### src/rtl/lab2_seq_ctrl.sv
// Replays a programmed list of codes into the lab2 recognizer, two cycles per step (DRIVE, SAMPLE).
// Done pulses in cycle 2N+1 after start; start and prog_wr are ignored while a run is active.
module lab2_seq_ctrl #(
   parameter int XW    = 3,
   parameter int DEPTH = 8,
   parameter int LENW  = $clog2(DEPTH) + 1
) (
   input  logic                     clock,
   input  logic                     reset,
   input  logic                     prog_wr,
   input  logic [$clog2(DEPTH)-1:0] prog_addr,
   input  logic [XW-1:0]            prog_data,
   input  logic [LENW-1:0]          len,
   input  logic                     start,
   output logic [XW-1:0]            x_out,
   output logic                     x_valid,
   input  logic                     z_in,
   input  logic                     error_in,
   output logic                     busy,
   output logic                     done,
   output logic                     aborted,
   output logic [$clog2(DEPTH)-1:0] step,
   output logic [DEPTH-1:0]         z_vec
);

   typedef enum logic [1:0] {S_IDLE, S_DRIVE, S_SAMPLE, S_DONE} state_t;

   state_t                           state_q, state_d;
   logic [DEPTH-1:0][XW-1:0]         mem_q, mem_d;
   logic [LENW-1:0]                  len_l_q, len_l_d;
   logic [$clog2(DEPTH)-1:0]         step_q, step_d;
   logic [DEPTH-1:0]                 z_vec_q, z_vec_d;
   logic [XW-1:0]                    x_out_q, x_out_d;
   logic                             x_valid_q, x_valid_d;
   logic                             busy_q, busy_d;
   logic                             done_q, done_d;
   logic                             aborted_q, aborted_d;
   logic                             last_step;

   assign last_step = (LENW'(step_q) == (len_l_q - LENW'(1)));

   always_comb begin
      state_d   = state_q;
      mem_d     = mem_q;
      len_l_d   = len_l_q;
      step_d    = step_q;
      z_vec_d   = z_vec_q;
      x_out_d   = x_out_q;
      x_valid_d = 1'b0;
      busy_d    = busy_q;
      done_d    = 1'b0;
      aborted_d = aborted_q;
      case (state_q)
         S_IDLE: begin
            if (prog_wr) begin
               mem_d[prog_addr] = prog_data;
            end
            // Read through mem_d so a write on the start edge is seen by step 0.
            if (start && (len != '0)) begin
               state_d   = S_DRIVE;
               step_d    = '0;
               z_vec_d   = '0;
               aborted_d = 1'b0;
               len_l_d   = (len > LENW'(DEPTH)) ? LENW'(DEPTH) : len;
               x_out_d   = mem_d[0];
               x_valid_d = 1'b1;
               busy_d    = 1'b1;
            end
         end
         S_DRIVE: begin
            state_d = S_SAMPLE;
         end
         S_SAMPLE: begin
            z_vec_d[step_q] = z_in;
            if (error_in) begin
               state_d   = S_DONE;
               aborted_d = 1'b1;
               done_d    = 1'b1;
            end else if (last_step) begin
               state_d = S_DONE;
               done_d  = 1'b1;
            end else begin
               state_d   = S_DRIVE;
               step_d    = step_q + 1'b1;
               x_out_d   = mem_q[step_q + 1'b1];
               x_valid_d = 1'b1;
            end
         end
         S_DONE: begin
            state_d = S_IDLE;
            busy_d  = 1'b0;
            x_out_d = '0;
         end
         default: begin
            state_d = S_IDLE;
         end
      endcase
   end

   always_ff @(posedge clock) begin
      if (reset) begin
         state_q   <= S_IDLE;
         mem_q     <= '0;
         len_l_q   <= '0;
         step_q    <= '0;
         z_vec_q   <= '0;
         x_out_q   <= '0;
         x_valid_q <= 1'b0;
         busy_q    <= 1'b0;
         done_q    <= 1'b0;
         aborted_q <= 1'b0;
      end else begin
         state_q   <= state_d;
         mem_q     <= mem_d;
         len_l_q   <= len_l_d;
         step_q    <= step_d;
         z_vec_q   <= z_vec_d;
         x_out_q   <= x_out_d;
         x_valid_q <= x_valid_d;
         busy_q    <= busy_d;
         done_q    <= done_d;
         aborted_q <= aborted_d;
      end
   end

   assign x_out   = x_out_q;
   assign x_valid = x_valid_q;
   assign busy    = busy_q;
   assign done    = done_q;
   assign aborted = aborted_q;
   assign step    = step_q;
   assign z_vec   = z_vec_q;

endmodule

### config.mk
export PLATFORM = asap7
export DESIGN_NAME = lab2_seq_ctrl
export DESIGN_NICKNAME = d
export VERILOG_FILES = /design/src/rtl/lab2_seq_ctrl.sv
export SDC_FILE = /design/constraint.sdc
export NUM_CORES = 1
export LEC_CHECK = 0
export BUFFER_PORTS_ARGS = -buffer_cell BUFx2_ASAP7_75t_R
export CAP_MARGIN = 20
export CORE_UTILIZATION = 40
export CORNER = TC
export DETAILED_ROUTE_END_ITERATION = 8
export GPL_TIMING_DRIVEN = 0
export PLACE_DENSITY = 0.74
export SLEW_MARGIN = 10
export SYNTH_ARGS = -nofsm -noshare
export SYNTH_HDL_FRONTEND = slang
export SYNTH_SLANG_ARGS = --single-unit
### constraint.sdc
# times in ps, capacitances in fF
create_clock -name clock -period 250 [get_ports clock]
set_input_delay 12.5 -clock clock [delete_from_list [all_inputs] [get_ports clock]]
set_output_delay 12.5 -clock clock [all_outputs]
set_load 0.5 [all_outputs]
### asap7_excerpts/config.mk
# From asap7/config.mk (excerpt)
# The design's config.mk overrides what is set with ?=.
export DONT_USE_CELLS          = *x1p*_ASAP7* *xp*_ASAP7*
export DONT_USE_CELLS          += SDF* ICG*
export IO_PLACER_H             ?= M4
export IO_PLACER_V             ?= M5
export MIN_ROUTING_LAYER       ?= M2
export MIN_CLK_ROUTING_LAYER   ?= M4
export MAX_ROUTING_LAYER       ?= M7
### asap7_excerpts/tech.lef
# From asap7/lef/asap7_tech_1x_201209.lef (excerpt)
LAYER M2
  TYPE ROUTING ;
  DIRECTION HORIZONTAL ;
  WIDTH 0.018 ;
  PITCH 0.045 0.036 ;
END M2
LAYER M3
  TYPE ROUTING ;
  DIRECTION VERTICAL ;
  PITCH 0.036 ;
  WIDTH 0.018 ;
END M3
LAYER M4
  TYPE ROUTING ;
  DIRECTION HORIZONTAL ;
  PITCH 0.048 ;
  WIDTH 0.024 ;
END M4
LAYER M5
  TYPE ROUTING ;
  DIRECTION VERTICAL ;
  PITCH 0.048 ;
  WIDTH 0.024 ;
END M5
LAYER M6
  TYPE ROUTING ;
  DIRECTION HORIZONTAL ;
  PITCH 0.064 ;
  WIDTH 0.032 ;
END M6
LAYER M7
  TYPE ROUTING ;
  DIRECTION VERTICAL ;
  PITCH 0.064 ;
  WIDTH 0.032 ;
  TYPE ROUTING ;
  DIRECTION VERTICAL ;
END M7
# From asap7/lef/asap7sc7p5t_28_R_1x_220121a.lef (excerpt)
SITE asap7sc7p5t
  CLASS CORE ;
  SIZE 0.054 BY 0.270 ;
END asap7sc7p5t
### asap7_excerpts/setRC.tcl
# From asap7/setRC.tcl (excerpt)
# kohm/um and fF/um, for estimates until the routed wires are extracted.
set_layer_rc -layer M2 -resistance 4.62311E-02 -capacitance 1.84542E-01
set_layer_rc -layer M3 -resistance 3.63251E-02 -capacitance 1.53955E-01
set_layer_rc -layer M4 -resistance 2.03083E-02 -capacitance 1.89434E-01
set_layer_rc -layer M5 -resistance 1.93005E-02 -capacitance 1.71593E-01
set_layer_rc -layer M6 -resistance 1.18619E-02 -capacitance 1.76146E-01
set_layer_rc -layer M7 -resistance 1.25311E-02 -capacitance 1.47030E-01
set_wire_rc -signal -resistance 3.23151E-02 -capacitance 1.73323E-01
set_wire_rc -clock -resistance 5.13971E-02 -capacitance 1.44549E-01
### asap7_excerpts/cells.lib
/* Parts of the Liberty data used for synthesis and timing (excerpt, values as in the source).
   Cells: for some kinds of gate, the type with the most total area after synthesis of the first
   run. Some cells of the worst setup path after synthesis of the first run are included. Some of
   that path's arcs have their delay table, with only the index points near the path's slews and
   loads. Where several tables fit an arc's edges, the slowest sets its delay; tables that set no
   delay on this path are left out. Units and nominal conditions, the same in each file, are given
   once. Everything else is left out. */
/* asap7/lib/NLDM/asap7sc7p5t_AO_RVT_TT_nldm_211120.lib.gz */
library (asap7sc7p5t_AO_RVT_TT_nldm_211120) {
  delay_model : table_lookup;
  capacitive_load_unit (1,ff);
  leakage_power_unit : "1pW";
  time_unit : "1ps";
  voltage_unit : "1V";
  nom_temperature : 25;
  nom_voltage : 0.7;
  operating_conditions (PVT_0P7V_25C) {
    process : 1;
    temperature : 25;
    voltage : 0.7;
  }
  lu_table_template (delay_template_7x7_x1) {
    variable_1 : input_net_transition;
    variable_2 : total_output_net_capacitance;
  }
  cell (AO21x1_ASAP7_75t_R) {
    area : 0.08748;
    pin (Y) {
      direction : output;
      function : "(A1 * A2) + (B)";
      timing () {
        related_pin : "B";
        timing_sense : positive_unate;
        timing_type : combinational;
        when : "(!A1 * A2)";
        cell_fall (delay_template_7x7_x1) {
          index_1 ("5, 10, 20");
          index_2 ("0.72, 1.44, 2.88");
          values ( \
            "20.81, 23.8612, 29.1279", \
            "22.0584, 25.1099, 30.3734", \
            "24.6174, 27.6486, 32.9208" \
          );
        }
      }
    }
    pin (A1) {
      direction : input;
      capacitance : 0.556025;
    }
    pin (A2) {
      direction : input;
      capacitance : 0.57002;
    }
    pin (B) {
      direction : input;
      capacitance : 0.570737;
    }
  }
}
/* asap7/lib/NLDM/asap7sc7p5t_INVBUF_RVT_TT_nldm_220122.lib.gz */
library (asap7sc7p5t_INVBUF_RVT_TT_nldm_211120) {
  cell (INVx1_ASAP7_75t_R) {
    area : 0.04374;
    leakage_power () {
      value : 51.1588;
    }
    pin (Y) {
      direction : output;
      function : "!A";
    }
    pin (A) {
      direction : input;
      capacitance : 0.619928;
    }
  }
}
/* asap7/lib/NLDM/asap7sc7p5t_OA_RVT_TT_nldm_211120.lib.gz */
library (asap7sc7p5t_OA_RVT_TT_nldm_211120) {
  lu_table_template (delay_template_7x7_x1) {
    variable_1 : input_net_transition;
    variable_2 : total_output_net_capacitance;
  }
  cell (OA211x2_ASAP7_75t_R) {
    area : 0.11664;
    leakage_power () {
      value : 158.446;
    }
    pin (Y) {
      direction : output;
      function : "(A1 * B * C) + (A2 * B * C)";
    }
    pin (A1) {
      direction : input;
      capacitance : 0.488092;
    }
    pin (A2) {
      direction : input;
      capacitance : 0.516908;
    }
    pin (B) {
      direction : input;
      capacitance : 0.393812;
    }
    pin (C) {
      direction : input;
      capacitance : 0.404454;
    }
  }
  cell (OAI21x1_ASAP7_75t_R) {
    area : 0.11664;
    pin (Y) {
      direction : output;
      function : "(!A1 * !A2) + (!B)";
      timing () {
        related_pin : "B";
        timing_sense : negative_unate;
        timing_type : combinational;
        when : "(!A1 * A2)";
        cell_rise (delay_template_7x7_x1) {
          index_1 ("20, 40");
          index_2 ("0.72, 1.44");
          values ( \
            "10.0604, 12.2765", \
            "13.3827, 16.5399" \
          );
        }
      }
    }
    pin (A1) {
      direction : input;
      capacitance : 1.1124;
    }
    pin (A2) {
      direction : input;
      capacitance : 0.952497;
    }
    pin (B) {
      direction : input;
      capacitance : 1.25069;
    }
  }
}
/* asap7/lib/NLDM/asap7sc7p5t_SEQ_RVT_TT_nldm_220123.lib */
library (asap7sc7p5t_SEQ_RVT_TT_nldm_220123) {
  lu_table_template (delay_template_7x7) {
    variable_1 : input_net_transition;
    variable_2 : total_output_net_capacitance;
  }
  cell (DFFHQNx1_ASAP7_75t_R) {
    area : 0.2916;
    leakage_power () {
      value : 229.737;
    }
    pin (QN) {
      direction : output;
      function : "IQN";
      timing () {
        related_pin : "CLK";
        timing_sense : non_unate;
        timing_type : rising_edge;
        cell_rise (delay_template_7x7) {
          index_1 ("5, 10, 20");
          index_2 ("2.88, 5.76, 11.52");
          values ( \
            "59.6949, 73.0025, 96.6372", \
            "61.4278, 74.7336, 98.3684", \
            "64.6866, 77.9935, 101.628" \
          );
        }
      }
    }
    pin (CLK) {
      direction : input;
      capacitance : 0.474736;
    }
    pin (D) {
      direction : input;
      capacitance : 0.558822;
    }
    ff (IQN,IQNN) {
      clocked_on : "CLK";
      next_state : "!D";
    }
  }
}
/* asap7/lib/NLDM/asap7sc7p5t_SIMPLE_RVT_TT_nldm_211120.lib.gz */
library (asap7sc7p5t_SIMPLE_RVT_TT_nldm_211120) {
  lu_table_template (delay_template_7x7_x1) {
    variable_1 : input_net_transition;
    variable_2 : total_output_net_capacitance;
  }
  cell (AND4x1_ASAP7_75t_R) {
    area : 0.10206;
    pin (Y) {
      direction : output;
      function : "(A * B * C * D)";
      timing () {
        related_pin : "D";
        timing_sense : positive_unate;
        timing_type : combinational;
        cell_fall (delay_template_7x7_x1) {
          index_1 ("5, 10");
          index_2 ("0.72, 1.44");
          values ( \
            "15.9667, 18.724", \
            "17.7459, 20.509" \
          );
        }
      }
    }
    pin (A) {
      direction : input;
      capacitance : 0.59462;
    }
    pin (B) {
      direction : input;
      capacitance : 0.552521;
    }
    pin (C) {
      direction : input;
      capacitance : 0.549304;
    }
    pin (D) {
      direction : input;
      capacitance : 0.567779;
    }
  }
  cell (NAND2x1_ASAP7_75t_R) {
    area : 0.08748;
    leakage_power () {
      value : 91.2355;
    }
    pin (Y) {
      direction : output;
      function : "(!A) + (!B)";
    }
    pin (A) {
      direction : input;
      capacitance : 0.990183;
    }
    pin (B) {
      direction : input;
      capacitance : 0.990331;
    }
  }
  cell (OR3x1_ASAP7_75t_R) {
    area : 0.08748;
    leakage_power () {
      value : 98.7865;
    }
    pin (Y) {
      direction : output;
      function : "(A) + (B) + (C)";
    }
    pin (A) {
      direction : input;
      capacitance : 0.591509;
    }
    pin (B) {
      direction : input;
      capacitance : 0.553062;
    }
    pin (C) {
      direction : input;
      capacitance : 0.553348;
    }
  }
  cell (OR5x1_ASAP7_75t_R) {
    area : 0.11664;
    pin (Y) {
      direction : output;
      function : "(A) + (B) + (C) + (D) + (E)";
      timing () {
        related_pin : "E";
        timing_sense : positive_unate;
        timing_type : combinational;
        cell_fall (delay_template_7x7_x1) {
          index_1 ("20, 40");
          index_2 ("0.72, 1.44");
          values ( \
            "48.4148, 52.9409", \
            "51.6454, 56.1852" \
          );
        }
      }
    }
    pin (A) {
      direction : input;
      capacitance : 0.516661;
    }
    pin (B) {
      direction : input;
      capacitance : 0.469667;
    }
    pin (C) {
      direction : input;
      capacitance : 0.468006;
    }
    pin (D) {
      direction : input;
      capacitance : 0.468636;
    }
    pin (E) {
      direction : input;
      capacitance : 0.505944;
    }
  }
  cell (XNOR2x2_ASAP7_75t_R) {
    area : 0.16038;
    pin (Y) {
      direction : output;
      function : "(A * B) + (!A * !B)";
      timing () {
        related_pin : "A";
        timing_sense : negative_unate;
        timing_type : combinational;
        when : "!B";
        cell_fall (delay_template_7x7_x1) {
          index_1 ("20, 40, 80, 160");
          index_2 ("1.44, 2.88, 5.76");
          values ( \
            "38.5392, 42.1549, 48.0828", \
            "43.2003, 46.8208, 52.7563", \
            "49.7252, 53.332, 59.2533", \
            "58.8622, 62.4794, 68.371" \
          );
        }
      }
    }
    pin (A) {
      direction : input;
      capacitance : 0.972655;
    }
    pin (B) {
      direction : input;
      capacitance : 0.940348;
    }
  }
}
## Use of the excerpt's cells after synthesis of the first run

Cells by type:

| cell | number | area (µm²) |
|---|---|---|
| DFFHQNx1 | 48 | 13.997 |
| OA211x2 | 35 | 4.082 |
| NAND2x1 | 39 | 3.412 |
| INVx1 | 37 | 1.618 |
| OR3x1 | 17 | 1.487 |
| AO21x1 | 12 | 1.050 |
| OAI21x1 | 6 | 0.700 |
| XNOR2x2 | 3 | 0.481 |
| OR5x1 | 4 | 0.467 |
| AND4x1 | 2 | 0.204 |
| types not in the excerpt (17) | 95 | 9.229 |
| total | 298 | 36.727 |

## Worst setup path after synthesis of the first run, arc by arc

No wires, ideal clock.

| start of the path | value |
|---|---|
| kind | reg2reg |
| launch clock arrival | 0.0 ps |

Arc by arc:

| cell | timing arc | edge in and out | slew at the input (ps) | fanout | output load (fF) | arc delay (ps) |
|---|---|---|---|---|---|---|
| DFFHQNx1 | CLK to QN | rise to rise | 0.0 | 5 | 3.74 | 61.9 |
| XNOR2x2 | A to Y | rise to fall | 44.2 | 1 | 0.57 | 41.7 |
| AO21x1 | B to Y | fall to fall | 9.4 | 1 | 0.55 | 21.2 |
| AND4x1 | D to Y | fall to fall | 9.6 | 2 | 1.14 | 19.2 |
| AO21x2 | A2 to Y | fall to fall | 11.3 | 7 | 4.08 | 31.2 |
| OR5x1 | E to Y | fall to fall | 20.0 | 1 | 1.25 | 51.8 |
| OAI21x1 | B to Y | fall to rise | 20.2 | 1 | 0.56 | 9.6 |

| end of the path | value |
|---|---|
| arrival time | 236.7 ps |
| data required time | 228.7 ps |
| setup slack | -8.0 ps |

==> flow_metrics.tcl, run 1 <==
set metrics [dict create \
    grt.busiest_layer "M2" \
    netlist_top_cells_area "DFFHQNx1, OA211x2, NAND2x1, INVx1, OR3x1" \
    syn_nets 314 \
    wl_um 747 \
    period_needed_ps 263 \
    htreeDepth 2 \
    min_path_type "in -> reg" \
    yosys.area.top_type "DFFHQNx1" \
    power-per-cell-area_nw_per_um2 10100 \
    outcome "finished, violations left" \
    portBuffers 33 \
    max_freq_mhz 3810 \
    fin_tns_setup_ps -50.5 \
    cts_tree "done" \
    initial_core_util_pct 40.9 \
    antenna_cells 0 \
    path_class "reg -> reg" \
    die-area_um2 134 \
    grt_first_pass_wirelength_um 1230 \
    cts_sinks 48 \
    synth-async-reset-ratio_pct 0 \
    worst_slack_ps -12.7 \
    grt_pass1_vias 2662 \
    ant_nets 0 \
    drv_slew 0 \
    peakVddDrop_mv 3.34 \
    fin_skew_ps 5.13 \
    die_x_um 11.6 \
    drt_iter0_drc 126 \
    slew_headroom_pct 79.9 \
    use_m4_pct 2.05 \
    reg2reg_slack_ps -13 \
    worstPathRequired_ps 296 \
    synthDistinctLibCells 27 \
    finalHoldViolations 0 \
    synth_top_area_share_pct 38.1 \
    finalNonFillerCells 431 \
    p_leak_nw 43.5 \
    fin_area_um2 43.8 \
    drc_errors 0 \
    grt_use_total_pct 6.96 \
    vias 2846 \
    ys.flop_type "DFFHQNx1" \
    synthesis.area_um2 36.7 \
    arrival_ps 309 \
    rsz0062_at_grt "yes" \
    tightest_slew_ps 64.2 \
    cts.reportedPaths.clkPinSlew_ps 42 \
    worstHoldStart "len[1]" \
    post-dp-hpwl_um 543 \
    num_rows 35 \
    worstSetupEndpointType "flop" \
    ys_seq_area_share_pct 38.1 \
    drive_above_1_share_pct 45.2 \
    cts_buffer_depth 2 \
    yosysMostFrequentCell "DFFHQNx1" \
    min_period_over_period_pct 105 \
    wl_per_cell_um 1.73 \
    use_m3_pct 13.7 \
    max-cap-violations 0 \
    die_h_um 11.6 \
    first_pass_iters 4 \
    postSynthCellCount 298 \
    ys_top_cells_by_count "DFFHQNx1, NAND2x1, INVx1" \
    reg2reg_from "step[1]$_SDFFE_PP0P_" \
    grt_overflow_total 0 \
    ys_ff_latch 48 \
    detailed_place.area_um2 41.2 \
    root_buffer "BUFx2" \
    placedCellCount 401 \
    worstSetupStartpoint "step[1]$_SDFFE_PP0P_" \
    postSynthAreaPerCell_um2 0.123 \
    ys_warn_count 1 \
    crit_fanout 6 \
    violations "setup timing" \
    nets 376 \
    drt-vias-per-instance 6.60 \
    worstSetupStartpointType "flop" \
    core_area_um2 89.8 \
    clk_latency_ps 56 \
    gp_congestion 0.541 \
    grt_max_degree 14 \
    num_io_pins 34 \
    finalPower_mw 0.444 \
    gr-usage-m2_pct 16.7 \
    cts_made_buffers 5 \
    syn_to_final_growth_pct 19.4 \
    setup_violations 6 \
]
[what timing repair did]
action,4_1_cts,5_1_grt
pin swaps,4,3
hold endpoints to repair,40,1
hold buffers,12,1
cloned,1,0
endpoints found under the setup margin,26,27
resized for setup,3,11
setup buffers,6,2
[state kept, by name (all words and copies together), names as in the netlist, 2 cells and up]
| name | cells |
|---|---|
| len_l_q | 4 |
| mem_q | 24 |
| state_q | 2 |
| step | 3 |
| x_out | 3 |
| z_vec | 8 |
[layer usage]
layer / part of all wire, % / up-vias / wire [um]
M1: - / 1146 / -
M2: 42 / 1529 / 314
M3: 48 / 152 / 362
M4: 7.8 / 19 / 58
M5: 1.7 / 0 / 13
M6: 0 / 0 / 0
M7: 0 / - / 0
[layout make-up]
| type | count | area [um^2] |
|---|---|---|
| Tap cell | 70 | 2.04 |
| Buffer | 15 | 1.55 |
| Sequential cell | 48 | 14.0 |
| Inverter | 40 | 1.82 |
| Clock buffer | 8 | 0.627 |
| Multi-Input combinational cell | 195 | 19.6 |
| Timing Repair Buffer | 55 | 4.17 |
| Fill cell | 476 | 46.0 |
[per-stage QoR]
step	util [%]	hold slack, ps	setup slack (ps)
floorplan	-	28.0	-6.07
global placement	45.8	49.7	-16.9
detailed placement	45.8	50.9	-20.8
CTS	48.3	1.07	-13.2
global route	48.8	1.17	-19.1
finish	48.8	3.78	-12.7
[where the power goes]
group	internal, mW	switching (mW)	total (mW)
Clock	0.0355	0.0707	0.106
Sequential	0.240	0.00719	0.247
Combinational	0.0443	0.0458	0.0901
Total	0.320	0.124	0.444
[placed cells by master, fill, tap and decap left out]
cell type	Yosys	layout
AND4x1	2	2
AO21x2	2	2
AO33x2	2	2
OR4x1	1	1
OR3x2	0	5
OR5x1	4	4
OR3x1	17	12
INVx2	3	5
XOR2x2	1	1
XNOR2x2	3	3
AO221x1	2	2
BUFx3	2	11
AOI21x1	9	9
OR2x2	7	7
AND2x2	15	15
INVx1	37	35
BUFx2	10	61
BUFx6f	2	3
NAND2x1	39	39
AND3x1	14	12
BUFx12f	1	1
BUFx4f	0	2
DFFHQNx1	48	48
AO21x1	12	12
OA211x2	35	35
AND3x2	0	2
NOR2x1	12	11
OAI21x1	6	6
NOR2x2	0	1
AO32x1	5	5
OA21x2	7	7
[kinds of logic (layout without fill, tap and decap cells)]
group / Yosys count / after routing / share of synthesized area [%]
and+or+nand+nor: 111 / 111 / 26.9
AOI/OAI and AO/OA: 80 / 80 / 24.4
buffers and inverters: 55 / 118 / 8.85
DFF: 48 / 48 / 38.1
xor gates and xnor gates: 4 / 4 / 1.75
[critical path, stage by stage (launching register included)]
cell and delay (ps):
DFFHQNx1 61, BUFx6f 25, XOR2x2 30, AND3x1 18, AO21x1 24, AO21x2 32, OR5x1 52, OAI21x1 10
[worst paths after layout]
kind | endpoint | cells after the start
worst max-delay path | step[0]$_SDFFE_PP0P_ | 7
worst min-delay path | len_l_q[1]$_SDFFE_PP0P_ | 4
worst max register to register | step[0]$_SDFFE_PP0P_ | 7
worst min register to register | z_vec[2]$_SDFFE_PP0P_ | 2
No activity file was read; power rests on OpenSTA's default activity.
==> inputs of run 2 (changes only) <==
--- a/config.mk
+++ b/config.mk
@@ -5,13 +5,13 @@
 export SDC_FILE = /design/constraint.sdc
 export NUM_CORES = 1
 export LEC_CHECK = 0
-export BUFFER_PORTS_ARGS = -buffer_cell BUFx2_ASAP7_75t_R
 export CAP_MARGIN = 20
 export CORE_UTILIZATION = 40
 export CORNER = TC
 export DETAILED_ROUTE_END_ITERATION = 8
+export DONT_BUFFER_PORTS = 1
 export GPL_TIMING_DRIVEN = 0
-export PLACE_DENSITY = 0.74
+export PLACE_DENSITY = 0.71
 export SLEW_MARGIN = 10
 export SYNTH_ARGS = -nofsm -noshare
 export SYNTH_HDL_FRONTEND = slang
==> run 2 against run 1 <==
The flow still finishes with violations (setup timing). Clock power increased by 6%. Final area decreased by 3.2%. Clock skew increased by 2.6 ps. Critical path depth decreased by 1. Routed wire length increased by 6.7%. Flip-flop and latch count unchanged. Die area unchanged. Core utilization decreased by 1.5 points. Maximum frequency decreased by 1.5%. Critical path type unchanged. Highest routed layer unchanged.
==> flow_metrics.tcl, run 2 (same netlist as run 1, synthesis figures left out) <==
set metrics [dict create \
    num_rows 35 \
    first_pass_iters 3 \
    path_class "reg -> reg" \
    drive_above_1_share_pct 41.9 \
    syn_to_final_growth_pct 15.6 \
    worstSetupEndpointType "flop" \
    wl_um 797 \
    min_path_type "in -> reg" \
    critPathBufInv 0 \
    fin_tns_setup_ps -65.3 \
    reg2reg_from "step[2]$_SDFFE_PP0P_" \
    nets 359 \
    grt_max_degree 15 \
    peakVddDrop_mv 3.10 \
    grt_use_total_pct 7.40 \
    arrival_ps 312 \
    drc_errors 0 \
    vias 2828 \
    placedCellCount 368 \
    violations "setup timing" \
    core_area_um2 89.8 \
    gr-usage-m2_pct 16.1 \
    drt_iter0_drc 87 \
    finalNonFillerCells 414 \
    use_m4_pct 2.26 \
    grt.busiest_layer "M2" \
    setup_violations 6 \
    min_period_over_period_pct 107 \
    cts_tree "done" \
    clkPwrFrac_pct 25.1 \
    finalHoldViolations 0 \
    combPwrFrac_pct 19.6 \
    use_m3_pct 15.7 \
    cp_cell_sequence "XNOR2x2 -> AO21x1 -> AND4x1 -> AO21x2 -> OR5x1 -> OAI21x1" \
    slew_headroom_pct 79.5 \
    die_x_um 11.6 \
    fin_worst_hold_slack_ps 1.49 \
    cts_sinks 48 \
    max_freq_mhz 3750 \
    ant_nets 0 \
    power-per-cell-area_nw_per_um2 10500 \
    htreeDepth 2 \
    cpPeakStageDelay_ps 79 \
    power.switching_mw 0.127 \
    clk_latency_ps 59 \
    grt_overflow_total 0 \
    reg2regPathDepth 6 \
    die_h_um 11.6 \
    reg2reg_slack_ps -17 \
    path_depth 6 \
    cts.reportedPaths.clkPinSlew_ps 46 \
    outcome "finished, violations left" \
    seq_power_share_pct 55.4 \
    hold_path_depth 4 \
    grt_first_pass_wirelength_um 1290 \
    grt_pass1_vias 2620 \
    initial_core_util_pct 40.9 \
    gp_congestion 0.557 \
    antenna_cells 0 \
    worstHoldStart "len[1]" \
    largest_register_ffs 24 \
    p_sw_share_pct 28.5 \
    drv_slew 0 \
    num_io_pins 34 \
    cts_buffer_depth 2 \
    worstSetupStartpointType "flop" \
    top_register "mem_q" \
    root_buffer "BUFx2" \
    worst_slack_ps -16.7 \
    p_leak_nw 40.9 \
    drt-vias-per-instance 6.83 \
    r2r_end "step[1]$_SDFFE_PP0P_" \
    worstPathRequired_ps 296 \
    cts_made_buffers 5 \
    tightest_slew_ps 65.6 \
    fin_skew_ps 7.69 \
    wl_per_cell_um 1.93 \
    portBuffers 0 \
    rsz0062_at_grt "yes" \
    intPower_mw 0.319 \
    period_needed_ps 267 \
    post-dp-hpwl_um 540 \
    die-area_um2 134 \
    crit_fanout 5 \
    max-cap-violations 0 \
    critPathSlowestCell "DFFHQNx1" \
    timing.hold.worst_endpoint "len_l_q[1]$_SDFFE_PP0P_" \
    critPathTopFamily "flip-flops" \
    final_cell_mix "BUFx2, DFFHQNx1, NAND2x1" \
]
==> run 2: cell types whose count changed in the layout (fill, tap and decap cells not counted) <==
cell and delta:
BUFx2 -13, INVx3 +1, OR3x2 -1, NOR2x2 -1, NOR2x1 +1, OR3x1 +1
BUFx3 -5
==> run 2: worst max-delay path by stage <==
| stage | from | to | slack, ps |
|---|---|---|---|
| after floorplan | step[1]$_SDFFE_PP0P_ | step[1]$_SDFFE_PP0P_ | -6 |
| after global placement | step[2]$_SDFFE_PP0P_ | step[1]$_SDFFE_PP0P_ | -18 |
| after detailed placement | step[2]$_SDFFE_PP0P_ | step[0]$_SDFFE_PP0P_ | -20 |
| after CTS | step[2]$_SDFFE_PP0P_ | step[0]$_SDFFE_PP0P_ | -17 |
| after global routing | step[2]$_SDFFE_PP0P_ | step[2]$_SDFFE_PP0P_ | -22 |
| final | step[2]$_SDFFE_PP0P_ | step[1]$_SDFFE_PP0P_ | -17 |
==> run 2: layer usage <==
layer  wire length, um  part of all wire [%]
M5                  23                   2.9
M6                   0                     0
M7                   0                     0
M2                 310                    39
M4                  62                   7.8
M3                 401                    50
==> run 2: stage by stage <==
step | total power [mW] | area [um^2] | setup slack, ps | util (%)
final | 0.446 | 42.5 | -16.7 | 47.3
after global routing | 0.457 | 42.5 | -22.4 | 47.3
after CTS | 0.445 | 42.1 | -17.0 | 46.9
after detailed placement | 0.329 | 38.8 | -19.6 | 43.2
after global placement | 0.329 | 38.8 | -18.5 | 43.2
after floorplan | 0.321 | 36.7 | -6.07 | -
==> run 2: what timing repair did <==
item	in CTS	in global routing
setup buffers	4	0
gates resized for setup	5	5
hold buffers	31	3
pin swaps	5	1
endpoints found under the setup margin	25	24
endpoints found under the hold margin	43	2
==> run 2: final cells by class <==
class / count / area, um^2
fill: 452 / 47.4
multi-input combinational: 195 / 19.6
sequential: 48 / 14.0
timing repair buffer: 38 / 2.83
tap: 70 / 2.04
inverter: 40 / 1.82
buffer: 15 / 1.53
clock buffer: 7 / 0.598
clock inverter: 1 / 0.0729
==> run 2: worst reg2reg max path, delay by kind of cell, from the launching register on <==
family / cells / stage delay (ps)
xor gates and xnor gates: 1 / 44
DFF: 1 / 79
AOI/OAI and AO/OA: 3 / 63
and+or+nand+nor: 2 / 70
==> run 2: power groups by stage <==
stage	registers, mW	logic [mW]	clock network, mW
floorplan	0.257	0.0638	0
global placement	0.258	0.0708	0
finish	0.247	0.0872	0.112
CTS	0.247	0.0857	0.113
detailed placement	0.258	0.0714	0
global route	0.248	0.0917	0.118
==> inputs of run 3 (changes only) <==
--- a/config.mk
+++ b/config.mk
@@ -11,6 +11,7 @@
 export DETAILED_ROUTE_END_ITERATION = 8
 export DONT_BUFFER_PORTS = 1
 export GPL_TIMING_DRIVEN = 0
+export MAX_ROUTING_LAYER = M5
 export PLACE_DENSITY = 0.71
 export SLEW_MARGIN = 10
 export SYNTH_ARGS = -nofsm -noshare
==> run 3 against run 2 <==
The flow still finishes with violations (setup timing). Register-to-register slack is essentially flat. Total power is essentially flat. Clock power is essentially flat. Maximum frequency is essentially flat. Routed wire length grew 0.13%. Flip-flop and latch count is the same. Non-clock buffer count is the same. Setup slack lost 0.25 ps. Critical path depth is the same. Global-route usage grew 2.2 points. Critical path type unchanged. Critical endpoint is now step[0]$_SDFFE_PP0P_.
==> flow_metrics.tcl, run 3 (same netlist as run 1, synthesis figures left out) <==
set metrics [dict create \
    drt-vias-per-instance 6.81 \
    cp-endpoint "step[0]$_SDFFE_PP0P_" \
    largest_register_ffs 24 \
    die_x_um 11.6 \
    reg2reg_from "step[2]$_SDFFE_PP0P_" \
    worstSetupEndpointType "flop" \
    cts_buffer_depth 2 \
    cts_sinks 48 \
    p_leak_nw 40.9 \
    top_register "mem_q" \
    worstSetupStartpoint "step[2]$_SDFFE_PP0P_" \
    core_area_um2 89.8 \
    antenna_cells 0 \
    grt_max_degree 15 \
    vias 2819 \
    clk_latency_ps 60 \
    peakVddDrop_mv 3.06 \
    grt.busiest_layer "M2" \
    gp_congestion 0.577 \
    fin_skew_ps 7.83 \
    fin_tns_setup_ps -69.2 \
    ant_nets 0 \
    crit_fanout 5 \
    num_rows 35 \
    post-route-util_pct 47.3 \
    gr-usage-m2_pct 16.0 \
    setup_violations 6 \
    cts_tree "done" \
    syn_to_final_growth_pct 15.6 \
    critPathTopFamily "flip-flops" \
    final_cell_mix "BUFx2, DFFHQNx1, NAND2x1" \
    tightest_slew_ps 64.8 \
    grt_pass1_vias 2633 \
    wl_um 798 \
    nets 359 \
    cts_made_buffers 5 \
    worstPathRequired_ps 296 \
    arrival_ps 313 \
    post-dp-hpwl_um 540 \
    grt_use_total_pct 9.63 \
    reg2reg_slack_ps -17 \
    grt_overflow_total 0 \
    worst_slack_ps -16.9 \
    num_io_pins 34 \
    rsz0062_at_grt "yes" \
    violations "setup timing" \
    period_needed_ps 267 \
    max-cap-violations 0 \
    outcome "finished, violations left" \
    max_freq_mhz 3750 \
    drt_iter0_drc 57 \
    dpl_worst_slack_ps -19.7 \
    use_m3_pct 15.7 \
    cp_cell_sequence "XNOR2x2 -> AO21x1 -> AND4x1 -> AO21x2 -> OR5x1 -> OAI21x1" \
    cpPeakStageDelay_ps 79 \
    drv_slew 0 \
    slew_headroom_pct 79.8 \
    use_m4_pct 2.23 \
    min_period_over_period_pct 107 \
    cts.reportedPaths.clkPinSlew_ps 45 \
    portBuffers 0 \
    drive_above_1_share_pct 41.9 \
    min_path_type "in -> reg" \
    root_buffer "BUFx2" \
    finalHoldViolations 0 \
    power-per-cell-area_nw_per_um2 10500 \
    worstSetupStartpointType "flop" \
    initial_core_util_pct 40.9 \
    first_pass_iters 4 \
    critPathBufInv 0 \
    nFillCells 452 \
    htreeDepth 2 \
    path_class "reg -> reg" \
    reg2regPathDepth 6 \
    grt_first_pass_wirelength_um 1290 \
    wl_per_cell_um 1.93 \
    r2r_end "step[0]$_SDFFE_PP0P_" \
    critPathSlowestCell "DFFHQNx1" \
    path_depth 6 \
    die-area_um2 134 \
    die_h_um 11.6 \
    drc_errors 0 \
]
run 3: cell counts in the layout (fill, tap and decap cells not counted):
No cell type changed its count.
run 3: how the worst min path moves through the flow:
stage	startpoint	slack, ps	endpoint	cells after the start
final	len[1]	2	len_l_q[1]$_SDFFE_PP0P_	4
after global routing	len[1]	0.9	len_l_q[1]$_SDFFE_PP0P_	4
after CTS	reset	-41	step[2]$_SDFFE_PP0P_	2
after detailed placement	reset	29	step[2]$_SDFFE_PP0P_	2
after global placement	reset	29	step[2]$_SDFFE_PP0P_	2
after floorplan	reset	28	step[2]$_SDFFE_PP0P_	2
run 3: metrics by stage:
stage	cell area [um^2]	hold slack, ps	power, mW	instances
finish	42.5	1.80	0.446	414
global route	42.5	0.897	0.457	414
detailed placement	38.8	29.0	0.329	368
CTS	42.1	-40.7	0.445	411
floorplan	36.7	28.0	0.321	298
global placement	38.8	29.1	0.329	368
run 3: power breakdown:
part           switching [mW]  total (mW)  internal [mW]
registers             0.00707       0.247          0.240
logic                  0.0449      0.0873         0.0424
clock network          0.0750       0.112         0.0366
run 3: cell type report:
type                       instances  area (um^2)  area share (%)
buffer                            15         1.53            3.61
sequential                        48         14.0            33.0
inverter                          40         1.82            4.29
timing repair buffer              38         2.83            6.66
multi-input combinational        195         19.6            46.1
clock inverter                     1       0.0729           0.172
tap                               70         2.04            4.81
clock buffer                       7        0.598            1.41
run 3: worst register-to-register path, delay by kind of cell, from the launching register on:
kind             cells  stage delay [ps]
AO/OA/AOI/OAI        3               63
XOR/XNOR             1               44
flip-flops           1               79
AND/OR/NAND/NOR      2               70
run 3: per-layer routing:
layer	share of wire [%]	wire length (um)
M2	39	314
M3	50	400
M4	7.5	60
M5	2.8	22
M6	0	0
M7	0	0
run 3: repair_timing:
action                                 4_1_cts  5_1_grt
resized for setup                            5        5
hold buffers                                31        3
pin swaps                                    5        1
endpoints found under the hold margin       43        2
gates cloned                                 0        0
setup buffers                                4        0
setup endpoints to repair                   25       26
